File: config.mk
export PLATFORM = ihp-sg13g2
export DESIGN_NAME = uart_tx
export DESIGN_NICKNAME = d
export VERILOG_FILES = /design/src/rtl/uart_tx_pkg.sv /design/src/rtl/uart_baud_counter.sv /design/src/rtl/uart_tx.sv
export SDC_FILE = /design/constraint.sdc
export NUM_CORES = 1
export LEC_CHECK = 0
export BUFFER_PORTS_ARGS = -buffer_cell sg13g2_buf_2
export CORE_UTILIZATION = 56
export DETAILED_ROUTE_END_ITERATION = 6
export MAX_ROUTING_LAYER = Metal4
export PLACE_DENSITY = 0.85
export SETUP_SLACK_MARGIN = 0.3
export SLEW_MARGIN = 20
export SYNTH_ARGS = -nofsm -noshare
export SYNTH_HDL_FRONTEND = slang
export SYNTH_SLANG_ARGS = --single-unit
File: constraint.sdc
create_clock -name clock -period 2.31 [get_ports clock]
set_input_delay 0.5775 -clock clock [delete_from_list [all_inputs] [get_ports clock]]
set_output_delay 0.5775 -clock clock [all_outputs]
set_load 0.02 [all_outputs]
File: src/rtl/uart_tx_pkg.sv
// Shared UART definitions: state encodings used by the transmitter and the future receiver.
package uart_tx_pkg;

  localparam int unsigned UART_CLKS_PER_BIT = 434;
  localparam int unsigned UART_STATE_W      = 3;

  typedef enum logic [UART_STATE_W-1:0] {
    UART_IDLE   = 3'd0,
    UART_START  = 3'd1,
    UART_DATA   = 3'd2,
    UART_PARITY = 3'd3,
    UART_STOP   = 3'd4
  } uartState_t;

endpackage

File: src/rtl/uart_baud_counter.sv
// Bit-period counter: counts 0..CLKS_PER_BIT-1 and flags the last cycle of each bit with a registered tick.
module uart_baud_counter
  import uart_tx_pkg::*;
#(
  parameter int unsigned CLKS_PER_BIT = UART_CLKS_PER_BIT,
  localparam int unsigned CNT_W = $clog2(CLKS_PER_BIT)
) (
  input  logic             clock,
  input  logic             reset,
  input  logic             clear,
  output logic [CNT_W-1:0] count,
  output logic             tick
);

  // tick is registered alongside count so it is high exactly when count == CLKS_PER_BIT-1
  always_ff @(posedge clock or negedge reset) begin
    if (!reset) begin
      count <= '0;
      tick  <= 1'b0;
    end else if (clear) begin
      count <= '0;
      tick  <= 1'b0;
    end else if (tick) begin
      count <= '0;
      tick  <= 1'b0;
    end else begin
      count <= count + CNT_W'(1);
      tick  <= (count == CNT_W'(CLKS_PER_BIT - 2));
    end
  end

endmodule

File: src/rtl/uart_tx.sv
// UART transmitter, 8N1 LSB first, one instance per channel.
// Define UART_TX_PARITY_EN to insert an even-parity bit between data and stop.
module uart_tx
  import uart_tx_pkg::*;
#(
  parameter int unsigned CLKS_PER_BIT = UART_CLKS_PER_BIT,
  parameter int unsigned DATA_BITS    = 8
) (
  input  logic                 clock,
  input  logic                 reset,
  input  logic                 enableTx,
  input  logic [DATA_BITS-1:0] dataIn,
  output logic                 busyTx,
  output logic                 tx,
  output logic                 doneTx
);

  localparam int unsigned CNT_W = $clog2(CLKS_PER_BIT);
  localparam int unsigned IDX_W = (DATA_BITS > 1) ? $clog2(DATA_BITS) : 1;

  uartState_t           state;
  logic [DATA_BITS-1:0] shiftReg;
  logic [IDX_W-1:0]     bitIdx;
  logic [CNT_W-1:0]     baudCount;
  logic                 baudTick;
  logic                 baudClear;
`ifdef UART_TX_PARITY_EN
  logic                 parityBit;
`endif

  // Counter is held at zero in IDLE so every frame starts on a fresh bit period
  assign baudClear = (state == UART_IDLE);

  uart_baud_counter #(
    .CLKS_PER_BIT(CLKS_PER_BIT)
  ) uBaud (
    .clock(clock),
    .reset(reset),
    .clear(baudClear),
    .count(baudCount),
    .tick (baudTick)
  );

  always_ff @(posedge clock or negedge reset) begin
    if (!reset) begin
      state    <= UART_IDLE;
      tx       <= 1'b1;
      busyTx   <= 1'b0;
      doneTx   <= 1'b0;
      shiftReg <= '0;
      bitIdx   <= '0;
`ifdef UART_TX_PARITY_EN
      parityBit <= 1'b0;
`endif
    end else begin
      doneTx <= 1'b0;
      unique case (state)
        UART_IDLE: begin
          if (enableTx) begin
            shiftReg <= dataIn;
`ifdef UART_TX_PARITY_EN
            parityBit <= ^dataIn;
`endif
            state    <= UART_START;
            tx       <= 1'b0;
            busyTx   <= 1'b1;
          end
        end
        UART_START: begin
          if (baudTick) begin
            state  <= UART_DATA;
            bitIdx <= '0;
            tx     <= shiftReg[0];
          end
        end
        UART_DATA: begin
          if (baudTick) begin
            shiftReg <= shiftReg >> 1;
            if (bitIdx == IDX_W'(DATA_BITS - 1)) begin
`ifdef UART_TX_PARITY_EN
              state <= UART_PARITY;
              tx    <= parityBit;
`else
              state <= UART_STOP;
              tx    <= 1'b1;
`endif
            end else begin
              bitIdx <= bitIdx + IDX_W'(1);
              tx     <= shiftReg[1];
            end
          end
        end
`ifdef UART_TX_PARITY_EN
        UART_PARITY: begin
          if (baudTick) begin
            state <= UART_STOP;
            tx    <= 1'b1;
          end
        end
`endif
        UART_STOP: begin
          // doneTx is set one cycle early so it is visible during the final stop-bit cycle
          if (baudTick) begin
            state  <= UART_IDLE;
            busyTx <= 1'b0;
          end else if (baudCount == CNT_W'(CLKS_PER_BIT - 2)) begin
            doneTx <= 1'b1;
          end
        end
        default: begin
          state  <= UART_IDLE;
          tx     <= 1'b1;
          busyTx <= 1'b0;
        end
      endcase
    end
  end

endmodule

# --- After elaboration in Yosys (flattened, before gate mapping) ---
# Cells that the tools add are included.
op_classes:
  mux: 27
  n_eq_ne: 11
  add_sub_neg: 2
  bitwise_logic: 2
  n_reduce_logical: 9
op_table:
  columns: ["operator", "count"]
  rows:
  - ["$mux 3", 7]
  - ["$mux 9", 2]
  - ["$mux 8", 2]
  - ["$pmux 8 s2", 1]
  - ["$pmux 3 s4", 1]
  - ["$mux 1", 11]
  - ["$add 9x1->9 const B", 1]
  - ["$eq 9x9->1 const B", 1]
  - ["$reduce_and 4->1", 2]
  - ["$eq 3x3->1 const B", 2]
  - ["$ne 2x1->1 const B", 3]
  - ["$ne 2x2->1 const B", 3]
  - ["$pmux 3 s2", 1]
  - ["$reduce_and 3->1", 2]
  - ["$reduce_and 5->1", 1]
  - ["$pmux 1 s4", 1]
  - ["$reduce_bool 2->1", 2]
  - ["$add 3x1->3 const B", 1]
  - ["$eq 3x1->1 const B", 1]
  - ["$eq 3x2->1 const B", 1]
  - ["$logic_not 3->1", 1]
  - ["$pmux 1 s3", 1]
  - ["$not 1->1", 2]
  - ["$reduce_or 2->1", 1]
totals:
  in_bits: 11
  register_bits: 27
  wordCells: 59
  output_inout_bits: 3

# --- Longest topological paths before layout ---
logic_depth:
  depth_word: 4
  mapped_depth: 5
  mapped_depth_nobuf: 4

# --- Hierarchy ---
# A second synthesis with hierarchy kept.
unflattened:
  cells_unflattened: 143
  area_unflattened_um2: 2556.3
by_module_without_submodules:
  columns: ["module", "area_each_um2", "instances", "seq_area_each_um2", "cells_each"]
  rows:
  - ["uart_tx", 1719.9, 1, 832.8, 98]
  - ["uart_baud_counter", 836.4, 1, 489.9, 45]

# --- Worst setup path before layout ---
# No wires, ideal clock.
synth_timing:
  path_type: "input to register"
  start: "input port enableTx"
  end: "register shiftReg[1]"
  path_stages: 3
  n_path_buf: 0
  setup_time_ns: 0.122
  required_time_ns: 2.188
  arrival_ns: 0.953
  slack_ns: 1.236
  cell_sequence: "mux2_1 -> nand2_2 -> mux2_1"
synth_between:
  elab_chain_len: 2
synth_lines:
  columns: ["element", "line_no", "rtl"]
  rows:
  - ["start, declared", "uart_tx.sv:11", "input logic enableTx,"]
  - ["$ne 2x2->1 (no line)", null, null]
  - ["$reduce_and 3->1 (no line)", null, null]
  - ["end signal, assigned", "uart_tx.sv:60", "shiftReg <= dataIn;"]
  - ["end signal, assigned", "uart_tx.sv:78", "shiftReg <= shiftReg >> 1;"]
  - ["end, declared", "uart_tx.sv:22", "logic [DATA_BITS-1:0] shiftReg;"]
# Every way passes these cells.
# A chain may end at the register's enable or synchronous reset.

# --- Worst setup path in the final report ---
layout_timing:
  start: "register state[0]"
  end: "register uBaud.count[6]"
layout_between:
  elab_chain_len: 2
layout_lines:
  columns: ["element", "line_no", "rtl"]
  rows:
  - ["start, declared", "uart_tx.sv:21", "uartState_t state;"]
  - ["start signal, assigned", "uart_tx.sv:46", "state <= UART_IDLE;"]
  - ["start signal, assigned", "uart_tx.sv:64", "state <= UART_START;"]
  - ["start signal, assigned", "uart_tx.sv:71", "state <= UART_DATA;"]
  - ["$logic_not 3->1", "uart_tx.sv:32", "assign baudClear = (state == UART_IDLE);"]
  - ["$mux 9", "uart_baud_counter.sv:20", "end else if (clear) begin"]
  - ["end signal, assigned", "uart_baud_counter.sv:27", "count <= count + CNT_W'(1);"]
  - ["end, declared", "uart_baud_counter.sv:11", "output logic [CNT_W-1:0] count,"]
# Every way passes these cells.

==> qor.yml <==
die_h_um: 101.8
htree_num_levels: 2
use_metal3: 0.07057
place_hpwl_mm: 2.866
metal4_usage: 0.005636
routed-via-count: 984
drt.antenna.violating_nets: 0
drive_gt1_frac: 0.1304
cts_buffer_depth: 2
routed_wirelength_mm: 3.698
worst-endpoint-required_ns: 2.40
drt-wirelength-per-cell_um: 22.97
hold_slack_ns: 0.3090
metal4RoutedLength_um: 153
layout-area-overhead-vs-synth_pct: 6.458
cellPowerDensity_nw_per_um2: 374.3
postSynthAreaPerCell_um2: 18.12
post_synth_instance_area_um2: 2500
floorplan.initialDensity: 0.5874
worst_min_delay_path_class: "reg -> reg"
dp_cells: 155
fillCellCount: 225
cts_resized: 0
report.final.hold_viol_count: 0
synth_seq_cells: 27
timing_worst_slew_pin_value_ns: 0.2864
fp.dieArea_um2: 10370
metal3WireLength_mm: 1.393
antenna_found_initial: 0
num_tap_cells: 0
insertedDiodeCount: 0
viasPerCell: 6.112
max-slew-margin-rel: 0.8858
unrepaired_setup_endpoints_after_global_routing: "no"
number_of_failing_setup_endpoints_in_the_final_timing_report: 0
fp.dieW_um: 101.8
final_min_period_over_clock_period: 0.5033
critPathLaunchType: "register"
outcome: "finished clean"
yosysWarningCount: 1
metal2_usage: 0.1531
synth_nets: 149
fmaxAchievable_mhz: 860.1
vias_in_the_first_global_route: 1045
drt_pass1_iterations: 4
timing.critical_path.to_type: "register"
drc: 0
static-leakage-power_nw: 111.2
max_fanout_violation_count: 0
placement_rows: 17
irDropWorstVdd_uv: 3080
ys.flop_type: "sg13g2_dfrbpq_1"
synthesis.instances: 138
cts.clk_slew.worst_paths_ns: 0.08
post_layout_nonfiller_instances: 161
first_pass_grt_wire_length_mm: 6.264
multi_input_area_um2: 1052
timing.setup.critical_path_class: "reg -> reg"
timing.critical_path.fanout_max: 8
buffer_count_from_post_cts_setup_fixing: 0
drv.max_cap_violation_count: 0
ys_types: 25
coreArea_um2: 4257
synth.yosys.seq_area_share: 0.5290
finalClockSkew_ns: 0.004921
drt_iter0_drc: 99
clk-insertion-delay-late_ns: 0.20
fin_tns_setup_ns: 0
clock-sinks: 27
finalWorstPathRequiredPeriod_ns: 1.163
final-max-slew-violation-count: 0
final_nets: 173
grtUsageTotal: 0.07580
pin_count: 14
cts_made_buffers: 5
wl_metal2_mm: 2.151
grt_start_max_net_pins: 9
ctsRootBufferMaster: "sg13g2_buf_2"
global_route.peak_usage_layer: "Metal2"
tritoncts_clock_tree: "done"
port-buffer-count: 13
worst-endpoint-arrival_ns: 1.25
cts_hold_repair.buffers: 0
seq_area_um2: 1323
overflow: 0
routability_congestion: 0.6047
==> routing by layer <==
metal | vias up | share of wire
Metal5 | - | 0
Metal4 | 0 | 0.041
Metal3 | 26 | 0.38
Metal2 | 426 | 0.58
Metal1 | 532 | -
==> logic make-up (layout without fill, tap and decap cells) <==
kind of cell,after synthesis,after routing,synth area share
xor+xnor,9,9,0.05225
mux,15,15,0.1089
flops,27,27,0.5290
buf+inv,14,37,0.05007
simple gates,53,53,0.1829
compound gates,20,20,0.07690
==> cell usage after synthesis (all sizes together), types with 5 or more instances <==
library cell / n / area [µm²]
and2: 5 / 45.36
mux2: 15 / 272.2
inv: 7 / 38.10
nor2: 19 / 141.5
xnor2: 6 / 87.09
buf: 7 / 87.09
nand2: 8 / 65.32
o21ai: 6 / 54.43
dfrbpq: 27 / 1323
nor3: 5 / 45.36
a21oi: 10 / 90.72
==> registers in the layout (all words and copies together) (netlist names) <==
| name | flops |
|---|---|
| uBaud.count | 9 |
| shiftReg | 8 |
| bitIdx | 3 |
| state | 3 |
| busyTx | 1 |
| doneTx | 1 |
| tx | 1 |
| uBaud.tick | 1 |
==> path summary, 6_finish.rpt <==
kind / depth (start not counted) / slack (ns) / end / startpoint
setup reg to reg: 6 / 1.15 / uBaud.count[6]$_DFF_PN0_ / state[0]$_DFFE_PN0P_
setup / recovery: 6 / 1.15 / uBaud.count[6]$_DFF_PN0_ / state[0]$_DFFE_PN0P_
hold reg to reg: 2 / 0.31 / bitIdx[1]$_DFFE_PN0P_ / bitIdx[1]$_DFFE_PN0P_
min in group asynchronous: 1 / 0.59 / shiftReg[5]$_DFFE_PN0P_ / reset
max in group asynchronous: 3 / 1.16 / uBaud.tick$_DFF_PN0_ / reset
hold / removal: 2 / 0.31 / bitIdx[1]$_DFFE_PN0P_ / bitIdx[1]$_DFFE_PN0P_
==> area by class of cell <==
class	instances	share of cell area
clock buffer	5	0.01704
sequential	27	0.4969
timing repair buffer	24	0.07430
multi-input combinational	97	0.3954
inverter	7	0.01431
clock inverter	1	0.002045
==> cells in the final DEF (no fill, tap or decap) <==
master,Yosys,routed
sg13g2_a21o_1,2,2
sg13g2_buf_1,3,11
sg13g2_xor2_1,3,3
sg13g2_nor4_1,3,3
sg13g2_nand4_1,3,3
sg13g2_o21ai_1,6,6
sg13g2_inv_1,7,8
sg13g2_nor2b_1,2,2
sg13g2_nand3_1,3,3
sg13g2_nor2_1,18,18
sg13g2_nor3_1,5,5
sg13g2_nand2_2,2,2
sg13g2_nand2b_1,3,3
sg13g2_a21oi_1,10,10
sg13g2_nand2_1,6,6
sg13g2_buf_2,2,18
sg13g2_and2_1,5,5
sg13g2_mux2_1,15,15
sg13g2_nand3b_1,1,1
sg13g2_dfrbpq_1,27,27
sg13g2_xnor2_1,6,6
sg13g2_nor2_2,1,1
sg13g2_or2_1,1,1
sg13g2_a22oi_1,2,2
==> through the flow <==
stage,power (mW),cell area [µm²],utilization,setup slack (ns)
CTS,1.000,2662,0.6253,1.151
floorplan,0.8363,2500,-,1.236
global route,1.034,2662,0.6253,1.026
finish,0.9962,2662,0.6253,1.147
global placement,0.8632,2611,0.6134,0.9871
detailed placement,0.8720,2611,0.6134,0.9508
==> power by group <==
group,total [mW],internal [mW],switching [mW]
logic,0.0986,0.0531,0.0454
clock network,0.138,0.0450,0.0928
registers,0.760,0.719,0.0412
==> critical path, stage by stage (launching register included) <==
cell and delay, ns:
sg13g2_dfrbpq_1 0.21, sg13g2_buf_1 0.15, sg13g2_buf_1 0.18, sg13g2_nor3_1 0.17
sg13g2_or2_1 0.12, sg13g2_buf_1 0.15, sg13g2_nor2_1 0.07
No activity file was read; power rests on OpenSTA's default activity.
